### src/rtl/frame_write_sequencer_pkg.sv
// Shared defaults and state encoding for the frame write sequencer.
// Default screen is 320x480 with 3-bit colour.
package frame_write_sequencer_pkg;

  localparam int FWS_SCREEN_W = 320;
  localparam int FWS_SCREEN_H = 480;
  localparam int FWS_PIXELS   = FWS_SCREEN_W * FWS_SCREEN_H;
  localparam int FWS_DATA_W   = 3;
  localparam int FWS_ADDR_W   = 19;
  localparam int FWS_NUM_CH   = 2;
  localparam int FWS_IDX_W    = 10;
  localparam int FWS_TIMEOUT  = 4096;

  typedef enum logic [2:0] {
    ST_IDLE,
    ST_CLEAR,
    ST_SCAN,
    ST_ISSUE,
    ST_WAIT,
    ST_DONE
  } fws_state_t;

  // Channel-index width; a single channel still needs one bit.
  function automatic int fws_ch_w(input int n);
    return (n > 1) ? $clog2(n) : 1;
  endfunction

endpackage

### src/rtl/frame_write_sequencer_fb_write_mux.sv
// Registered frame-buffer write port: selects the active channel's bus,
// or the clear-pass write when the override is asserted.
module fb_write_mux #(
  parameter int ADDR_W = 19,
  parameter int DATA_W = 3,
  parameter int NUM_CH = 2,
  parameter int CH_W   = 1
)(
  input  logic                     clock,
  input  logic                     reset,
  input  logic [NUM_CH*ADDR_W-1:0] i_ch_waddr,
  input  logic [NUM_CH*DATA_W-1:0] i_ch_wdata,
  input  logic [NUM_CH-1:0]        i_ch_wenable,
  input  logic [CH_W-1:0]          i_sel,
  input  logic                     i_en,
  input  logic                     i_ovr,
  input  logic [ADDR_W-1:0]        i_ovr_addr,
  input  logic [DATA_W-1:0]        i_ovr_data,
  output logic [ADDR_W-1:0]        o_waddr,
  output logic [DATA_W-1:0]        o_wdata,
  output logic                     o_wenable
);

  logic [ADDR_W-1:0] w_addr;
  logic [DATA_W-1:0] w_data;
  logic              w_wen;

  always_comb begin
    w_addr = '0;
    w_data = '0;
    w_wen  = 1'b0;
    for (int c = 0; c < NUM_CH; c++) begin
      if (i_sel == CH_W'(c)) begin
        w_addr = i_ch_waddr[c*ADDR_W +: ADDR_W];
        w_data = i_ch_wdata[c*DATA_W +: DATA_W];
        w_wen  = i_ch_wenable[c];
      end
    end
  end

  always_ff @(posedge clock or posedge reset) begin
    if (reset) begin
      o_waddr   <= '0;
      o_wdata   <= '0;
      o_wenable <= 1'b0;
    end else if (i_ovr) begin
      o_waddr   <= i_ovr_addr;
      o_wdata   <= i_ovr_data;
      o_wenable <= 1'b1;
    end else begin
      o_waddr   <= w_addr;
      o_wdata   <= w_data;
      o_wenable <= i_en & w_wen;
    end
  end

endmodule

### src/rtl/frame_write_sequencer.sv
// Frame write sequencer: clears the frame buffer, then runs each enabled
// writer channel through its items in channel order, one frame at a time.
module frame_write_sequencer
  import frame_write_sequencer_pkg::*;
#(
  parameter int               ADDR_W     = FWS_ADDR_W,
  parameter int               DATA_W     = FWS_DATA_W,
  parameter int               NUM_CH     = FWS_NUM_CH,
  parameter int               PIXELS     = FWS_PIXELS,
  parameter int               IDX_W      = FWS_IDX_W,
  parameter logic [DATA_W-1:0] CLEAR_DATA = '0,
  parameter int               TIMEOUT    = FWS_TIMEOUT,
  localparam int              CH_W       = fws_ch_w(NUM_CH)
)(
  input  logic                     clock,
  input  logic                     reset,
  input  logic                     clear_req,
  input  logic [NUM_CH-1:0]        ch_enable,
  input  logic [NUM_CH*IDX_W-1:0]  ch_items,
  output logic [NUM_CH-1:0]        ch_start,
  input  logic [NUM_CH-1:0]        ch_finish,
  input  logic [NUM_CH*ADDR_W-1:0] ch_waddr,
  input  logic [NUM_CH*DATA_W-1:0] ch_wdata,
  input  logic [NUM_CH-1:0]        ch_wenable,
  output logic [IDX_W-1:0]         item_index,
  output logic [CH_W-1:0]          active_ch,
  output logic [ADDR_W-1:0]        mem_waddr,
  output logic [DATA_W-1:0]        mem_wdata,
  output logic                     mem_wenable,
  output logic                     frame_done,
  output logic                     busy,
  output logic                     timeout_err
);

  localparam int PTR_W = $clog2(NUM_CH + 1);
  localparam int TO_W  = $clog2(TIMEOUT + 1);

  fws_state_t              r_state;
  logic [ADDR_W-1:0]       r_clr_cnt;
  logic [PTR_W-1:0]        r_ptr;
  logic [TO_W-1:0]         r_wait_cnt;
  logic [NUM_CH-1:0]       r_en_lat;
  logic [NUM_CH*IDX_W-1:0] r_items_lat;
  logic [IDX_W-1:0]        r_item_idx;
  logic [CH_W-1:0]         r_active;
  logic [NUM_CH-1:0]       r_start;
  logic                    r_frame_done;
  logic                    r_busy;
  logic                    r_timeout;

  logic                    w_sel_found;
  logic [CH_W-1:0]         w_sel_ch;
  logic [IDX_W-1:0]        w_cur_count;
  logic                    w_cur_fin;
  logic                    w_timeout;
  logic [IDX_W-1:0]        w_next_idx;
  logic                    w_last;
  logic                    w_fwd;

  // Descending walk so the lowest qualifying channel at or above the pointer wins.
  always_comb begin
    w_sel_found = 1'b0;
    w_sel_ch    = '0;
    w_cur_count = '0;
    w_cur_fin   = 1'b0;
    for (int c = NUM_CH - 1; c >= 0; c--) begin
      if (c >= int'(r_ptr) && r_en_lat[c] && r_items_lat[c*IDX_W +: IDX_W] != '0) begin
        w_sel_found = 1'b1;
        w_sel_ch    = CH_W'(c);
      end
      if (r_active == CH_W'(c)) begin
        w_cur_count = r_items_lat[c*IDX_W +: IDX_W];
        w_cur_fin   = ch_finish[c];
      end
    end
  end

  assign w_timeout  = (r_state == ST_WAIT) && !w_cur_fin && (r_wait_cnt == TO_W'(TIMEOUT - 1));
  assign w_next_idx = r_item_idx + 1'b1;
  assign w_last     = (w_next_idx == w_cur_count);
  assign w_fwd      = (r_state == ST_WAIT) && !w_timeout;

  always_ff @(posedge clock or posedge reset) begin
    if (reset) begin
      r_state      <= ST_IDLE;
      r_clr_cnt    <= '0;
      r_ptr        <= '0;
      r_wait_cnt   <= '0;
      r_en_lat     <= '0;
      r_items_lat  <= '0;
      r_item_idx   <= '0;
      r_active     <= '0;
      r_start      <= '0;
      r_frame_done <= 1'b0;
      r_busy       <= 1'b0;
      r_timeout    <= 1'b0;
    end else begin
      r_start      <= '0;
      r_frame_done <= 1'b0;
      r_timeout    <= 1'b0;
      case (r_state)
        ST_IDLE: begin
          r_busy    <= 1'b1;
          r_clr_cnt <= '0;
          r_state   <= ST_CLEAR;
        end
        ST_CLEAR: begin
          if (r_clr_cnt == ADDR_W'(PIXELS - 1)) begin
            r_ptr       <= '0;
            r_en_lat    <= ch_enable;
            r_items_lat <= ch_items;
            r_state     <= ST_SCAN;
          end else begin
            r_clr_cnt <= r_clr_cnt + 1'b1;
          end
        end
        ST_SCAN: begin
          r_item_idx <= '0;
          if (w_sel_found) begin
            r_active <= w_sel_ch;
            r_start  <= NUM_CH'(1) << w_sel_ch;
            r_state  <= ST_ISSUE;
          end else begin
            r_frame_done <= 1'b1;
            r_state      <= ST_DONE;
          end
        end
        ST_ISSUE: begin
          r_wait_cnt <= '0;
          r_state    <= ST_WAIT;
        end
        ST_WAIT: begin
          if (w_cur_fin || w_timeout) begin
            r_timeout  <= w_timeout;
            r_item_idx <= w_next_idx;
            if (w_last) begin
              r_ptr   <= PTR_W'(r_active) + 1'b1;
              r_state <= ST_SCAN;
            end else begin
              r_start <= NUM_CH'(1) << r_active;
              r_state <= ST_ISSUE;
            end
          end else begin
            r_wait_cnt <= r_wait_cnt + 1'b1;
          end
        end
        ST_DONE: begin
          if (clear_req) begin
            r_clr_cnt <= '0;
            r_state   <= ST_CLEAR;
          end else begin
            r_ptr       <= '0;
            r_en_lat    <= ch_enable;
            r_items_lat <= ch_items;
            r_state     <= ST_SCAN;
          end
        end
        default: r_state <= ST_IDLE;
      endcase
    end
  end

  fb_write_mux #(
    .ADDR_W (ADDR_W),
    .DATA_W (DATA_W),
    .NUM_CH (NUM_CH),
    .CH_W   (CH_W)
  ) u_mux (
    .clock        (clock),
    .reset        (reset),
    .i_ch_waddr   (ch_waddr),
    .i_ch_wdata   (ch_wdata),
    .i_ch_wenable (ch_wenable),
    .i_sel        (r_active),
    .i_en         (w_fwd),
    .i_ovr        (r_state == ST_CLEAR),
    .i_ovr_addr   (r_clr_cnt),
    .i_ovr_data   (CLEAR_DATA),
    .o_waddr      (mem_waddr),
    .o_wdata      (mem_wdata),
    .o_wenable    (mem_wenable)
  );

  assign ch_start    = r_start;
  assign item_index  = r_item_idx;
  assign active_ch   = r_active;
  assign frame_done  = r_frame_done;
  assign busy        = r_busy;
  assign timeout_err = r_timeout;

endmodule
### config.mk
export PLATFORM = asap7
export DESIGN_NAME = frame_write_sequencer
export DESIGN_NICKNAME = d
export VERILOG_FILES = /design/src/rtl/frame_write_sequencer_pkg.sv /design/src/rtl/frame_write_sequencer_fb_write_mux.sv /design/src/rtl/frame_write_sequencer.sv
export SDC_FILE = /design/constraint.sdc
export NUM_CORES = 1
export LEC_CHECK = 0
export ABC_AREA = 0
export BUFFER_PORTS_ARGS = -buffer_cell BUFx4_ASAP7_75t_R
export CORE_ASPECT_RATIO = 0.9
export CORE_MARGIN = 2
export CORE_UTILIZATION = 52
export CORNER = TC
export DETAILED_ROUTE_END_ITERATION = 8
export PLACE_DENSITY_LB_ADDON = 0.1
export SETUP_SLACK_MARGIN = 2.0
export SKIP_CTS_REPAIR_TIMING = 1
export SLEW_MARGIN = 15
export SYNTH_ARGS = -nofsm -noshare
export SYNTH_HDL_FRONTEND = slang
export SYNTH_SLANG_ARGS = --single-unit
### constraint.sdc
# times in ps, capacitances in fF
create_clock -name clock -period 390 [get_ports clock]
set_input_delay 117 -clock clock [delete_from_list [all_inputs] [get_ports clock]]
set_output_delay 117 -clock clock [all_outputs]
set_load 10 [all_outputs]
### asap7_excerpts/config.mk
# Some lines of asap7/config.mk
# The design's config.mk overrides what is set with ?=.
export DONT_USE_CELLS          = *x1p*_ASAP7* *xp*_ASAP7*
export DONT_USE_CELLS          += SDF* ICG*
export IO_PLACER_H             ?= M4
export IO_PLACER_V             ?= M5
export PLACE_DENSITY ?= 0.60
export MIN_ROUTING_LAYER       ?= M2
export MIN_CLK_ROUTING_LAYER   ?= M4
export MAX_ROUTING_LAYER       ?= M7
### asap7_excerpts/tech.lef
# Some lines of asap7/lef/asap7_tech_1x_201209.lef
LAYER M1
  TYPE ROUTING ;
  DIRECTION VERTICAL ;
  PITCH 0.036 ;
  WIDTH 0.018 ;
END M1
LAYER M2
  TYPE ROUTING ;
  DIRECTION HORIZONTAL ;
  WIDTH 0.018 ;
  PITCH 0.045 0.036 ;
END M2
LAYER M3
  TYPE ROUTING ;
  DIRECTION VERTICAL ;
  PITCH 0.036 ;
  WIDTH 0.018 ;
END M3
LAYER M4
  TYPE ROUTING ;
  DIRECTION HORIZONTAL ;
  PITCH 0.048 ;
  WIDTH 0.024 ;
END M4
LAYER M5
  TYPE ROUTING ;
  DIRECTION VERTICAL ;
  PITCH 0.048 ;
  WIDTH 0.024 ;
END M5
LAYER M6
  TYPE ROUTING ;
  DIRECTION HORIZONTAL ;
  PITCH 0.064 ;
  WIDTH 0.032 ;
END M6
LAYER M7
  TYPE ROUTING ;
  DIRECTION VERTICAL ;
  PITCH 0.064 ;
  WIDTH 0.032 ;
  TYPE ROUTING ;
  DIRECTION VERTICAL ;
END M7
# Some lines of asap7/lef/asap7sc7p5t_28_R_1x_220121a.lef
SITE asap7sc7p5t
  CLASS CORE ;
  SIZE 0.054 BY 0.270 ;
END asap7sc7p5t
### asap7_excerpts/setRC.tcl
# Some lines of asap7/setRC.tcl
# kohm/um and fF/um, for estimates until the routed wires are extracted.
set_layer_rc -layer M2 -resistance 4.62311E-02 -capacitance 1.84542E-01
set_layer_rc -layer M3 -resistance 3.63251E-02 -capacitance 1.53955E-01
set_layer_rc -layer M4 -resistance 2.03083E-02 -capacitance 1.89434E-01
set_layer_rc -layer M5 -resistance 1.93005E-02 -capacitance 1.71593E-01
set_layer_rc -layer M6 -resistance 1.18619E-02 -capacitance 1.76146E-01
set_layer_rc -layer M7 -resistance 1.25311E-02 -capacitance 1.47030E-01
set_wire_rc -signal -resistance 3.23151E-02 -capacitance 1.73323E-01
set_wire_rc -clock -resistance 5.13971E-02 -capacitance 1.44549E-01
### asap7_excerpts/cells.lib
/* Excerpt of the cell library that the flow read, with its values unchanged. Cells: for some kinds
   of gate, the type with the most instances after synthesis of run 1. Some cells of the worst setup
   path after layout of run 1 are included. Delay tables are given for some arcs of that path, cut
   to the rows and columns near its slews and loads. Of an arc's conditions, only those that set its
   delay on the path are kept. Units and nominal conditions, the same in each file, are given once.
   Everything else is left out. */
/* asap7/lib/NLDM/asap7sc7p5t_AO_RVT_TT_nldm_211120.lib.gz */
library (asap7sc7p5t_AO_RVT_TT_nldm_211120) {
  delay_model : table_lookup;
  capacitive_load_unit (1,ff);
  leakage_power_unit : "1pW";
  time_unit : "1ps";
  voltage_unit : "1V";
  nom_temperature : 25;
  nom_voltage : 0.7;
  operating_conditions (PVT_0P7V_25C) {
    process : 1;
    temperature : 25;
    voltage : 0.7;
  }
  lu_table_template (delay_template_7x7_x1) {
    variable_1 : input_net_transition;
    variable_2 : total_output_net_capacitance;
  }
  cell (AO211x2_ASAP7_75t_R) {
    area : 0.23328;
    pin (Y) {
      direction : output;
      function : "(A1 * A2) + (B) + (C)";
      timing () {
        related_pin : "A2";
        timing_sense : positive_unate;
        timing_type : combinational;
        cell_fall (delay_template_7x7_x1) {
          index_1 ("20, 40");
          index_2 ("2.88, 5.76");
          values ( \
            "30.8908, 36.6227", \
            "34.5087, 40.2125" \
          );
        }
      }
    }
    pin (A1) {
      direction : input;
      capacitance : 0.904652;
    }
    pin (A2) {
      direction : input;
      capacitance : 0.85239;
    }
    pin (B) {
      direction : input;
      capacitance : 0.820134;
    }
    pin (C) {
      direction : input;
      capacitance : 0.859869;
    }
  }
  cell (AO21x1_ASAP7_75t_R) {
    area : 0.08748;
    leakage_power () {
      value : 121.333;
    }
    pin (Y) {
      direction : output;
      function : "(A1 * A2) + (B)";
    }
    pin (A1) {
      direction : input;
      capacitance : 0.556025;
    }
    pin (A2) {
      direction : input;
      capacitance : 0.57002;
    }
    pin (B) {
      direction : input;
      capacitance : 0.570737;
    }
  }
}
/* asap7/lib/NLDM/asap7sc7p5t_INVBUF_RVT_TT_nldm_220122.lib.gz */
library (asap7sc7p5t_INVBUF_RVT_TT_nldm_211120) {
  lu_table_template (delay_template_7x7_x1) {
    variable_1 : input_net_transition;
    variable_2 : total_output_net_capacitance;
  }
  cell (BUFx16f_ASAP7_75t_R) {
    area : 0.32076;
    pin (Y) {
      direction : output;
      function : "A";
      timing () {
        related_pin : "A";
        timing_sense : positive_unate;
        timing_type : combinational;
        cell_fall (delay_template_7x7_x1) {
          index_1 ("10, 20, 40");
          index_2 ("11.52, 23.04, 46.08");
          values ( \
            "22.354, 25.8161, 31.7075", \
            "26.0495, 29.5001, 35.3954", \
            "32.7554, 36.2602, 42.1733" \
          );
        }
      }
    }
    pin (A) {
      direction : input;
      capacitance : 2.34187;
    }
  }
  cell (INVx1_ASAP7_75t_R) {
    area : 0.04374;
    leakage_power () {
      value : 51.1588;
    }
    pin (Y) {
      direction : output;
      function : "!A";
    }
    pin (A) {
      direction : input;
      capacitance : 0.619928;
    }
  }
}
/* asap7/lib/NLDM/asap7sc7p5t_OA_RVT_TT_nldm_211120.lib.gz */
library (asap7sc7p5t_OA_RVT_TT_nldm_211120) {
  lu_table_template (delay_template_7x7_x1) {
    variable_1 : input_net_transition;
    variable_2 : total_output_net_capacitance;
  }
  cell (OA21x2_ASAP7_75t_R) {
    area : 0.10206;
    pin (Y) {
      direction : output;
      function : "(A1 * B) + (A2 * B)";
      timing () {
        related_pin : "B";
        timing_sense : positive_unate;
        timing_type : combinational;
        when : "(A1 * !A2)";
        cell_rise (delay_template_7x7_x1) {
          index_1 ("20, 40, 80");
          index_2 ("1.44, 2.88");
          values ( \
            "25.2324, 28.9025", \
            "29.2952, 33.0099", \
            "35.3927, 39.2085" \
          );
        }
      }
    }
    pin (A1) {
      direction : input;
      capacitance : 0.554684;
    }
    pin (A2) {
      direction : input;
      capacitance : 0.584891;
    }
    pin (B) {
      direction : input;
      capacitance : 0.572654;
    }
  }
}
/* asap7/lib/NLDM/asap7sc7p5t_SEQ_RVT_TT_nldm_220123.lib */
library (asap7sc7p5t_SEQ_RVT_TT_nldm_220123) {
  lu_table_template (delay_template_7x7) {
    variable_1 : input_net_transition;
    variable_2 : total_output_net_capacitance;
  }
  cell (DFFASRHQNx1_ASAP7_75t_R) {
    area : 0.37908;
    leakage_power () {
      value : 288.555;
    }
    pin (QN) {
      direction : output;
      function : "IQN";
      timing () {
        related_pin : "CLK";
        timing_sense : non_unate;
        timing_type : rising_edge;
        cell_fall (delay_template_7x7) {
          index_1 ("20, 40, 80");
          index_2 ("1.44, 2.88, 5.76");
          values ( \
            "63.2169, 72.3062, 85.7377", \
            "68.8819, 77.9739, 91.4094", \
            "77.1001, 86.1947, 99.6339" \
          );
        }
      }
    }
    pin (CLK) {
      direction : input;
      capacitance : 0.462899;
    }
    pin (D) {
      direction : input;
      capacitance : 0.561679;
    }
    pin (RESETN) {
      direction : input;
      capacitance : 0.73979;
    }
    pin (SETN) {
      direction : input;
      capacitance : 1.07945;
    }
    ff (IQN,IQNN) {
      clear : "!SETN";
      clocked_on : "CLK";
      next_state : "!D";
      preset : "!RESETN";
    }
  }
}
/* asap7/lib/NLDM/asap7sc7p5t_SIMPLE_RVT_TT_nldm_211120.lib.gz */
library (asap7sc7p5t_SIMPLE_RVT_TT_nldm_211120) {
  lu_table_template (delay_template_7x7_x1) {
    variable_1 : input_net_transition;
    variable_2 : total_output_net_capacitance;
  }
  cell (NAND2x1_ASAP7_75t_R) {
    area : 0.08748;
    pin (Y) {
      direction : output;
      function : "(!A) + (!B)";
      timing () {
        related_pin : "B";
        timing_sense : negative_unate;
        timing_type : combinational;
        cell_rise (delay_template_7x7_x1) {
          index_1 ("20, 40");
          index_2 ("0.72, 1.44, 2.88");
          values ( \
            "13.3084, 16.7799, 22.6515", \
            "17.7759, 22.5123, 29.8862" \
          );
        }
      }
    }
    pin (A) {
      direction : input;
      capacitance : 0.990183;
    }
    pin (B) {
      direction : input;
      capacitance : 0.990331;
    }
  }
  cell (OR2x6_ASAP7_75t_R) {
    area : 0.17496;
    pin (Y) {
      direction : output;
      function : "(A) + (B)";
      timing () {
        related_pin : "A";
        timing_sense : positive_unate;
        timing_type : combinational;
        cell_fall (delay_template_7x7_x1) {
          index_1 ("10, 20");
          index_2 ("2.88, 5.76");
          values ( \
            "26.7125, 29.6136", \
            "29.6756, 32.5145" \
          );
        }
      }
    }
    pin (A) {
      direction : input;
      capacitance : 1.01676;
    }
    pin (B) {
      direction : input;
      capacitance : 1.00292;
    }
  }
  cell (OR4x1_ASAP7_75t_R) {
    area : 0.10206;
    pin (Y) {
      direction : output;
      function : "(A) + (B) + (C) + (D)";
      timing () {
        related_pin : "D";
        timing_sense : positive_unate;
        timing_type : combinational;
        cell_fall (delay_template_7x7_x1) {
          index_1 ("20, 40");
          index_2 ("1.44, 2.88, 5.76");
          values ( \
            "43.6281, 50.2253, 61.2706", \
            "47.0284, 53.5922, 64.6341" \
          );
        }
      }
    }
    pin (A) {
      direction : input;
      capacitance : 0.596175;
    }
    pin (B) {
      direction : input;
      capacitance : 0.551855;
    }
    pin (C) {
      direction : input;
      capacitance : 0.547777;
    }
    pin (D) {
      direction : input;
      capacitance : 0.567232;
    }
  }
}
* The excerpt's cells in the synthesized netlist of run 1
Cells by type:
- DFFASRHQNx1 | number 98, area 37.150 um^2
- INVx1 | number 77, area 3.368 um^2
- AO21x1 | number 57, area 4.986 um^2
- NAND2x1 | number 43, area 3.762 um^2
- OA21x2 | number 41, area 4.184 um^2
- OR4x1 | number 14, area 1.429 um^2
- AO211x2 | number 1, area 0.233 um^2
- types not in the excerpt (26) | number 273, area 29.087 um^2
- total | number 604, area 84.200 um^2

* Cell delays on the worst setup path of the routed design of run 1
Loads are pin plus wire capacitance. Wire resistance can move a delay away from a plain table lookup.
Start of the path: path kind register to register, launch clock arrival 66.0 ps
Arc by arc:
- DFFASRHQNx1 | pins CLK->QN, edges rise->fall, wire delay to the input 0.0 ps, input slew 27.8 ps, load capacitance 1.48 fF, arc delay 65.7 ps, output arrival 131.6 ps
- OR5x1 | pins E->Y, edges fall->fall, wire delay to the input 0.1 ps, input slew 28.0 ps, load capacitance 2.66 fF, arc delay 60.2 ps, output arrival 192.0 ps
- OR5x1 | pins D->Y, edges fall->fall, wire delay to the input 0.3 ps, input slew 30.8 ps, load capacitance 1.63 fF, arc delay 55.2 ps, output arrival 247.5 ps
- OR4x1 | pins D->Y, edges fall->fall, wire delay to the input 0.2 ps, input slew 23.6 ps, load capacitance 1.67 fF, arc delay 45.2 ps, output arrival 292.9 ps
- AO211x2 | pins A2->Y, edges fall->fall, wire delay to the input 0.2 ps, input slew 21.2 ps, load capacitance 3.74 fF, arc delay 32.6 ps, output arrival 325.7 ps
- OR2x6 | pins A->Y, edges fall->fall, wire delay to the input 0.5 ps, input slew 19.3 ps, load capacitance 4.94 fF, arc delay 31.2 ps, output arrival 357.3 ps
- BUFx16f | pins A->Y, edges fall->fall, wire delay to the input 0.8 ps, input slew 14.9 ps, load capacitance 26.15 fF, arc delay 26.9 ps, output arrival 385.1 ps
- NAND2x1 | pins B->Y, edges fall->rise, wire delay to the input 3.9 ps, input slew 24.0 ps, load capacitance 0.89 fF, arc delay 15.0 ps, output arrival 404.1 ps
- OA21x2 | pins B->Y, edges rise->rise, wire delay to the input 0.1 ps, input slew 20.8 ps, load capacitance 0.64 fF, arc delay 23.3 ps, output arrival 427.5 ps
End of the path: arrival 427.5 ps, data required time 441.9 ps, setup slack 14.4 ps

==> results_dict.tcl, run 1 <==
set metrics [dict create \
    fmax_mhz 2660 \
    path_max_fanout 19 \
    worst_slew_pin_slew_ps 139 \
    crit_chain "OR5x1 > OR5x1 > OR4x1 > AO211x2 > OR2x6 > BUFx16f > NAND2x1 > OA21x2" \
    cp_num_cells 8 \
    p_leak_nw 94.2 \
    min_period_ps 376 \
    p_seq_share_pct 46.6 \
    place.gp.congestion 0.595 \
    setup_viol 0 \
    power_frac_comb_pct 13.1 \
    grt_use_total_pct 7.85 \
    critPathTopFamily "simple AND/OR/NAND/NOR gates" \
    syn-instance-count 604 \
    powerDensity_nw_per_um2 4110 \
    dp_hpwl_um 1440 \
    core_um2 158 \
    cpMostUsedCell "OR5x1" \
    drv_cap 0 \
    max_slew_margin_pct 56.7 \
    seqCellArea_um2 37.1 \
    drive_gt1_share_pct 37.6 \
    die_h_um 16.1 \
    setup_tns_ps 0 \
    cp-end-kind "register" \
    hold_viol 0 \
    start_util_pct 53.1 \
    wirelength_um 1850 \
    multiInputGateArea_um2 40.9 \
    postPlaceCellArea_um2 103 \
    cts.sink_count 98 \
    cpMaxStageDelayCell "DFFASRHQNx1" \
    netlist_area_um2 84.2 \
    first_global_vias 5680 \
    drt_first_pass_iters 2 \
    port_buffers 111 \
    syn_to_final_growth_pct 25.5 \
    grt_max_degree 40 \
    insertedDiodeCount 0 \
    critical-path-max-stage-delay_ps 66 \
    fin_area_um2 106 \
    drt_iter0_drc 193 \
    num-fill-cells 896 \
    die_width_um 17.4 \
    grt_busiest_layer "M2" \
    swShare_pct 30.4 \
    ant_nets 0 \
    vias 6311 \
    nets 905 \
    die_area_um2 280 \
    arrival_ps 428 \
    grtUsagem2_pct 19.1 \
    worst_ir_drop_vdd_mv 1.73 \
    tritoncts "done" \
    clk_path_buf_depth 2 \
    rr_worst_depth 8 \
    netSwitchingPower_uw 132 \
    io_pins 112 \
    clkTransAtPathRegs_ps 30 \
    numCtsBuffers 9 \
    required_ps 442 \
    clock_power_share_pct 40.2 \
    synth.distinct_cells 33 \
    rsz0062_at_grt "false" \
    cp_num_buf_inv 1 \
    viasPerCell 6.82 \
    ys_ff_latch 98 \
    p_int_uw 303 \
    htree_num_levels 3 \
    grt_overflow 0 \
    grt_use_m3_pct 13.9 \
    clock_skew_ps 5.48 \
    start_kind "register" \
    clkLatencyLatePin_ps 68 \
    wl_per_cell_um 2.00 \
    slew_violations 0 \
    yosysSeqAreaShare_pct 44.1 \
    ys_warn_count 1 \
    drc 0 \
    gr-usage-m4_pct 3.21 \
    outcome "finished, final reports clean" \
    timing.final.crit_share_pct 96.3 \
    syn_area_per_cell_um2 0.139 \
    hold_class "reg -> reg" \
    cts-root-buf "BUFx4" \
    critical_path_class "reg -> reg" \
    grt_first_pass_wirelength_um 2880 \
    core.rowCount 44 \
    hold_depth 1 \
]
state kept, by name, summed over array words and instances, names as in the netlist, 2 cells and up:
register / cells
r_en_lat: 2
u_mux.o_waddr: 19
r_items_lat: 20
r_clr_cnt: 19
u_mux.o_wdata: 3
ch_start: 2
r_ptr: 2
r_wait_cnt: 13
item_index: 10
r_state: 3
worst paths after layout:
path	from	slack, ps	end
worst max-delay path	r_clr_cnt[6]$_DFFE_PP0P_	14	r_items_lat[2]$_DFFE_PP0P_
worst min-delay path	r_clr_cnt[16]$_DFFE_PP0P_	63	r_clr_cnt[16]$_DFFE_PP0P_
worst max register to register	r_clr_cnt[6]$_DFFE_PP0P_	14	r_items_lat[2]$_DFFE_PP0P_
worst min register to register	r_clr_cnt[16]$_DFFE_PP0P_	63	r_clr_cnt[16]$_DFFE_PP0P_
max in group asynchronous	reset	221	r_items_lat[17]$_DFFE_PP0P_
min in group asynchronous	reset	75	r_clr_cnt[10]$_DFFE_PP0P_
placed cells by master (no fill, tap or decap), types with 2 or more instances in the layout:
master / netlist / routed
OR4x1: 14 / 14
OR5x1: 6 / 6
XNOR2x2: 14 / 14
DFFASRHQNx1: 98 / 98
INVx3: 0 / 2
NOR2x1: 14 / 14
BUFx3: 3 / 38
OA21x2: 41 / 41
AO32x1: 4 / 4
OA31x2: 2 / 2
TIEHIx1: 1 / 98
AND2x2: 47 / 47
BUFx6f: 0 / 2
AO31x2: 3 / 3
AND3x1: 24 / 24
XOR2x2: 9 / 9
OA211x2: 12 / 12
AOI21x1: 19 / 19
AOI211x1: 2 / 2
OAI21x1: 25 / 25
NAND2x1: 43 / 39
AO21x1: 57 / 57
BUFx10: 0 / 2
INVx1: 77 / 75
AND4x1: 11 / 11
OR3x1: 30 / 30
NAND2x2: 0 / 4
NOR3x1: 2 / 2
BUFx4: 0 / 120
AND5x1: 2 / 2
OR2x2: 10 / 9
logic make-up after synthesis:
group | share of synthesized area, %
other | 0.0519
AND/OR/NAND/NOR | 22.2
AO/OA/AOI/OAI | 21.6
XOR/XNOR | 4.38
flip-flops | 44.1
buffers and inverters | 7.69
per-layer routing:
| metal | wire length (um) | up-vias |
|---|---|---|
| M1 | - | 2393 |
| M2 | 735 | 3479 |
| M3 | 833 | 380 |
| M4 | 220 | 59 |
| M5 | 56 | 0 |
| M6 | 0 | 0 |
| M7 | 0 | - |
power groups by stage:
stage / Sequential, mW / Clock (mW) / Combinational (mW)
2_1_floorplan: 0.209 / 0 / 0.0324
3_3_place_gp: 0.209 / 0 / 0.0561
3_5_place_dp: 0.209 / 0 / 0.0566
4_1_cts: 0.202 / 0.176 / 0.0568
5_1_grt: 0.203 / 0.185 / 0.0601
6_report: 0.203 / 0.175 / 0.0570
cell usage after synthesis:
library cell / n / area, um^2
AND2x2: 47 / 4.11
AND3x1: 24 / 2.10
AND4x1: 11 / 1.12
AND5x1: 2 / 0.233
AO211x2: 1 / 0.233
AO21x1: 57 / 4.99
AO31x2: 3 / 0.700
AO32x1: 4 / 0.467
AOI211x1: 2 / 0.350
AOI21x1: 19 / 2.22
BUFx12f: 3 / 0.787
BUFx2: 25 / 1.82
BUFx3: 3 / 0.262
BUFx4f: 2 / 0.233
DFFASRHQNx1: 98 / 37.1
INVx1: 77 / 3.37
NAND2x1: 43 / 3.76
NAND3x1: 1 / 0.160
NOR2x1: 14 / 1.22
NOR3x1: 2 / 0.321
OA211x2: 12 / 1.40
OA21x2: 41 / 4.18
OA31x2: 2 / 0.437
OA33x2: 1 / 0.146
OAI21x1: 25 / 2.92
OAI22x1: 1 / 0.146
OR2x2: 10 / 0.875
OR3x1: 30 / 2.62
OR4x1: 14 / 1.43
OR5x1: 6 / 0.700
TIEHIx1: 1 / 0.0437
XNOR2x2: 14 / 2.25
XOR2x2: 9 / 1.44
area by class of cell:
type	count	share of cell area, %
clock inverters	4	0.552
flip-flops and latches	98	35.1
well taps	88	2.43
tie cells	98	4.06
repair buffers	153	14.6
inverters	77	3.23
clock buffers	12	1.32
multi-input cells	395	38.7
per-stage QoR:
| stage | hold slack [ps] | power [mW] | std cells | setup slack, ps | utilization (%) |
|---|---|---|---|---|---|
| after detailed placement | 63.7 | 0.266 | 906 | 18.4 | 65.0 |
| final | 63.0 | 0.434 | 925 | 14.4 | 66.7 |
| after floorplan | 59.1 | 0.241 | 701 | -3.74 | - |
| after global routing | 64.0 | 0.448 | 925 | 4.55 | 66.7 |
| after CTS | 62.3 | 0.435 | 922 | 12.2 | 66.2 |
| after global placement | 63.0 | 0.265 | 906 | 24.0 | 65.0 |
(Power assumes the default switching activity.)
==> run 2: changes to the inputs <==
--- a/config.mk
+++ b/config.mk
@@ -9,7 +9,7 @@
 export BUFFER_PORTS_ARGS = -buffer_cell BUFx4_ASAP7_75t_R
 export CORE_ASPECT_RATIO = 0.9
 export CORE_MARGIN = 2
-export CORE_UTILIZATION = 52
+export CORE_UTILIZATION = 41
 export CORNER = TC
 export DETAILED_ROUTE_END_ITERATION = 8
 export PLACE_DENSITY_LB_ADDON = 0.1
==> run 2 against run 1 <==
  * Global-route usage down 1.1 points
  * Critical path depth unchanged
  * First-iteration DRC count shrank 26%
  * Sequential share of layout area is 0.33 points higher
  * Fmax down 0.28%
  * Wire length increased by 0.60%
  * Final area is 0.94% lower
  * Clock skew fell by 0.76 ps
  * Cell count rose by 0.32%
==> results_dict.tcl, run 2 (synthesis gave the netlist of run 1 again) <==
set metrics [dict create \
    core.rowCount 49 \
    grt_use_total_pct 6.75 \
    setup_tns_ps 0 \
    worst_slew_pin_slew_ps 100 \
    first_global_vias 5858 \
    drv_cap 0 \
    min_period_ps 377 \
    core_um2 199 \
    largestRegisters "r_items_lat (20), r_clr_cnt (19), u_mux.o_waddr (19)" \
    max_slew_margin_pct 68.6 \
    outcome "finished, final reports clean" \
    numCtsBuffers 9 \
    die_width_um 19.1 \
    clock_skew_ps 4.73 \
    layout_common_cells "BUFx4, DFFASRHQNx1, TIEHIx1" \
    nets 898 \
    cp-end-kind "register" \
    fmax_mhz 2650 \
    crit_chain "OR5x1 > OR5x1 > OR4x1 > AO211x2 > OR2x2 > BUFx3 > NAND2x1 > OA21x2" \
    insertedDiodeCount 0 \
    stdcell_count 928 \
    htree_num_levels 3 \
    clk_path_buf_depth 2 \
    clkTransAtPathRegs_ps 28 \
    rsz0062_at_grt "false" \
    powerDensity_nw_per_um2 4060 \
    worst_ir_drop_vdd_mv 1.70 \
    tritoncts "done" \
    start_util_pct 42.4 \
    worstHoldEndpoint "r_clr_cnt[16]$_DFFE_PP0P_" \
    p_leak_nw 92.0 \
    grt_max_degree 70 \
    critical_path_class "reg -> reg" \
    slew_violations 0 \
    setup_viol 0 \
    dp_cells 911 \
    hold_depth 1 \
    viasPerCell 6.63 \
    holdCritStartpoint "r_clr_cnt[16]$_DFFE_PP0P_" \
    drc 0 \
    path_max_fanout 11 \
    drt_iter0_drc 143 \
    regMostFlops "r_items_lat" \
    critical-path-max-stage-delay_ps 66 \
    vias 6149 \
    rr_worst_depth 8 \
    timing.final.crit_share_pct 96.6 \
    dp_hpwl_um 1460 \
    required_ps 440 \
    grt_overflow 0 \
    hold_class "reg -> reg" \
    cpMostUsedCell "OR5x1" \
    port_buffers 111 \
    ant_nets 0 \
    die_area_um2 336 \
    cts-root-buf "BUFx4" \
    syn_to_final_growth_pct 24.3 \
    drive_gt1_share_pct 36.7 \
    start_kind "register" \
    timing.rr.start "r_clr_cnt[7]$_DFFE_PP0P_" \
    mostFrequentLayoutCell "BUFx4" \
    r2r_slack_ps 13 \
    io_pins 112 \
    r2r_end "r_items_lat[9]$_DFFE_PP0P_" \
    grt_first_pass_wirelength_um 2980 \
    cts.sink_count 98 \
    place.gp.congestion 0.571 \
    clkLatencyLatePin_ps 67 \
    largest_reg_flops 20 \
    die_h_um 17.6 \
    final_util_pct 52.7 \
    arrival_ps 427 \
    wl_per_cell_um 2.00 \
    hold_viol 0 \
    wirelength_um 1860 \
    cpMaxStageDelayCell "DFFASRHQNx1" \
    drt_first_pass_iters 3 \
]
## run 2: cell type report
class                           count  area (um^2)
Clock inverter                      3        0.277
Fill cell                        1112         93.9
Multi-Input combinational cell    395         40.6
Inverter                           77         3.43
Sequential cell                    98         37.1
Timing Repair Buffer              146         14.7
Clock buffer                       13         1.41
Tap cell                           98         2.86
Tie cell                           98         4.29
## run 2: critical path: cells and delay by family, from the launching register on
kind            cells  cell delay, ps
flops               1              66
buf+inv             1              33
compound gates      2              56
simple gates        5             203
## run 2: routing by layer
metal  up-vias  GRT usage, %  wire [um]
M1        2379             -          -
M2        3387          15.7        763
M3         316          12.7        844
M4          67          2.66        168
M5           0          2.14         80
M6           0             0          0
M7           -             0          0
## run 2: worst max path at each step
stage          cells past startpoint  slack (ps)                     start                     endpoint
4_1_cts                            3         -18     active_ch$_DFFE_PP0P_                    active_ch
6_report                           8          13  r_clr_cnt[7]$_DFFE_PP0P_   r_items_lat[9]$_DFFE_PP0P_
3_5_place_dp                       8          21  r_clr_cnt[7]$_DFFE_PP0P_   r_items_lat[9]$_DFFE_PP0P_
5_1_grt                            8           5  r_clr_cnt[7]$_DFFE_PP0P_   r_items_lat[9]$_DFFE_PP0P_
2_1_floorplan                     10          -4  r_clr_cnt[3]$_DFFE_PP0P_  r_items_lat[17]$_DFFE_PP0P_
3_3_place_gp                       8          23                 clear_req     r_clr_cnt[6]$_DFFE_PP0P_
## run 2: through the flow
| stage | total power [mW] | cell area, um^2 | worst slack, ps | hold slack [ps] |
|---|---|---|---|---|
| global route | 0.440 | 105 | 5.48 | 62.6 |
| CTS | 0.429 | 105 | -17.5 | 60.8 |
| floorplan | 0.241 | 88.5 | -3.74 | 59.1 |
| global placement | 0.265 | 103 | 22.8 | 62.2 |
| finish | 0.426 | 105 | 13.3 | 60.3 |
| detailed placement | 0.265 | 103 | 20.5 | 62.1 |
## run 2: power breakdown
part / leakage, nW / total, mW / internal, mW / switching (mW)
combinational: 73.9 / 0.0562 / 0.0318 / 0.0243
sequential: 16.1 / 0.202 / 0.199 / 0.00372
clock: 2.02 / 0.167 / 0.0679 / 0.0990
==> run 3: changes to the inputs <==
==> constraint.sdc (replaced) <==
# times in ps, capacitances in fF
create_clock -name clock -period 335 [get_ports clock]
set_input_delay 100.5 -clock clock [delete_from_list [all_inputs] [get_ports clock]]
set_output_delay 100.5 -clock clock [all_outputs]
set_load 10 [all_outputs]
==> run 3 against run 2 <==
  * The run now ends with setup timing unresolved
  * Core utilization is 3.2 points higher
  * Critical endpoint is now r_items_lat[18]$_DFFE_PP0P_
  * Register-to-register slack got worse by 38 ps
  * Total power is 14% higher
  * Global-route usage up 0.36 points
  * Die area is the same
  * Cell count increased by 7.0%
  * Wire length up 7.5%
  * Critical path type unchanged
  * Sequential share of layout area is 2.1 points lower
  * Sequential power increased by 17%
  * Clock power grew 8%
  * Critical path depth unchanged
  * Largest cell class unchanged
==> results_dict.tcl, run 3 (synthesis gave the netlist of run 1 again) <==
set metrics [dict create \
    outcome "complete, but fails checks" \
    violations "setup timing" \
    powerDensity_nw_per_um2 4350 \
    required_ps 386 \
    arrival_ps 412 \
    start_util_pct 42.4 \
    max_slew_margin_pct 65.5 \
    syn_to_final_growth_pct 32.0 \
    rsz0062_at_grt "true" \
    place.gp.congestion 0.592 \
    stdcell_count 993 \
    cp-end-kind "register" \
    wl_per_cell_um 2.01 \
    wirelength_um 2000 \
    slew_violations 0 \
    io_pins 112 \
    fmax_mhz 2780 \
    htree_num_levels 3 \
    cpMaxStageDelayCell "DFFASRHQNx1" \
    drc 0 \
    whs_ps 57.1 \
    critical_path_class "reg -> reg" \
    first_global_vias 5923 \
    vias 6470 \
    tritoncts "done" \
    fin_area_um2 111 \
    die_area_um2 336 \
    clk_path_buf_depth 2 \
    clkLatencyLatePin_ps 67 \
    worst_ir_drop_vdd_mv 2.28 \
    clock_skew_ps 4.07 \
    num-fill-cells 1046 \
    crit_chain "OR5x1 > OR5x1 > OR4x1 > AO211x2 > OR2x6 > BUFx6f > NAND2x1 > OA21x2" \
    drt_iter0_drc 143 \
    drt_first_pass_iters 4 \
    largest_reg_flops 20 \
    clkTransAtPathRegs_ps 29 \
    port_buffers 111 \
    insertedDiodeCount 0 \
    timing.final.crit_share_pct 108 \
    postPlaceCellArea_um2 107 \
    nets 963 \
    hold_class "in -> async" \
    core.rowCount 49 \
    drive_gt1_share_pct 41.6 \
    min_period_ps 360 \
    die_width_um 19.1 \
    layout_common_cells "BUFx4, DFFASRHQNx1, TIEHIx1" \
    cts.sink_count 98 \
    ant_nets 0 \
    dp_hpwl_um 1560 \
    numCtsBuffers 9 \
    viasPerCell 6.52 \
    setup_viol 33 \
    start_kind "register" \
    drv_cap 0 \
    grt_first_pass_wirelength_um 3090 \
    grt_overflow 0 \
    hold_viol 0 \
    dp_cells 957 \
    grt_max_degree 36 \
    worst_slack_ps -25.1 \
    worst_slew_pin_slew_ps 110 \
    path_max_fanout 10 \
    p_leak_nw 108 \
    cts-root-buf "BUFx4" \
    regMostFlops "r_items_lat" \
    die_h_um 17.6 \
    critical-path-max-stage-delay_ps 65 \
    core_um2 199 \
    grt_use_total_pct 7.11 \
    cpMostUsedCell "OR5x1" \
    mostFrequentLayoutCell "BUFx4" \
    largestRegisters "r_items_lat (20), r_clr_cnt (19), u_mux.o_waddr (19)" \
]
-- run 3: cell types whose count changed in the layout (fill, tap and decap cells not counted), moves of 2 or more --
cell,change
BUFx2,+3
BUFx3,+50
BUFx6f,+13
BUFx8,-2
-- run 3: final timing paths --
path | cells after the start | slack (ps) | startpoint | end
max in group asynchronous | 3 | 189 | reset | u_mux.o_wdata[1]$_DFF_PP0_
worst min-delay path | 2 | 57 | reset | r_wait_cnt[0]$_DFFE_PP0P_
worst max register to register | 8 | -25 | r_clr_cnt[7]$_DFFE_PP0P_ | r_items_lat[18]$_DFFE_PP0P_
worst max-delay path | 8 | -25 | r_clr_cnt[7]$_DFFE_PP0P_ | r_items_lat[18]$_DFFE_PP0P_
worst min register to register | 2 | 65 | r_wait_cnt[12]$_DFFE_PP0P_ | r_wait_cnt[12]$_DFFE_PP0P_
min in group clock | 2 | 59 | ch_items[18] | r_items_lat[18]$_DFFE_PP0P_
-- run 3: cell type report --
type                    instances  area (um^2)  area share [%]
clock inverters                 4        0.335           0.302
flip-flops and latches         98         37.1            33.4
multi-input cells             395         40.8            36.7
inverters                      77         3.44            3.10
tie cells                      98         4.29            3.86
well taps                      98         2.86            2.57
clock buffers                  12         1.14            1.02
repair buffers                211         21.2            19.1
-- run 3: worst max-delay path: cells and delay by family (launching register included) --
kind            cells  cell delay (ps)
buf+inv             1               26
compound gates      2               56
flops               1               65
simple gates        5              195
-- run 3: power breakdown --
group	total, mW	switching, mW	internal [mW]	leakage [nW]
Sequential	0.236	0.00442	0.231	16.1
Clock	0.181	0.118	0.0629	1.66
Combinational	0.0670	0.0290	0.0380	90.1
-- run 3: routing by layer --
layer | vias to the layer above | share of wire (%) | track usage, % | wire length [um]
M1 | 2509 | - | - | -
M3 | 372 | 45 | 12.8 | 889
M6 | 0 | 0 | 0 | 0
M7 | - | 0 | 0 | 0
M4 | 54 | 12 | 3.65 | 231
M5 | 0 | 3.0 | 1.73 | 59
M2 | 3535 | 41 | 16.9 | 817
-- run 3: metrics by stage --
stage	power (mW)	worst slack (ps)	utilization [%]	TNS, ps
6_report	0.484	-25.1	56.0	-583
5_1_grt	0.501	-30.6	56.0	-805
3_5_place_dp	0.310	-23.4	54.0	-526
4_1_cts	0.488	-37.5	54.7	-740
3_3_place_gp	0.310	-19.7	54.0	-436
2_1_floorplan	0.281	-58.5	-	-1651
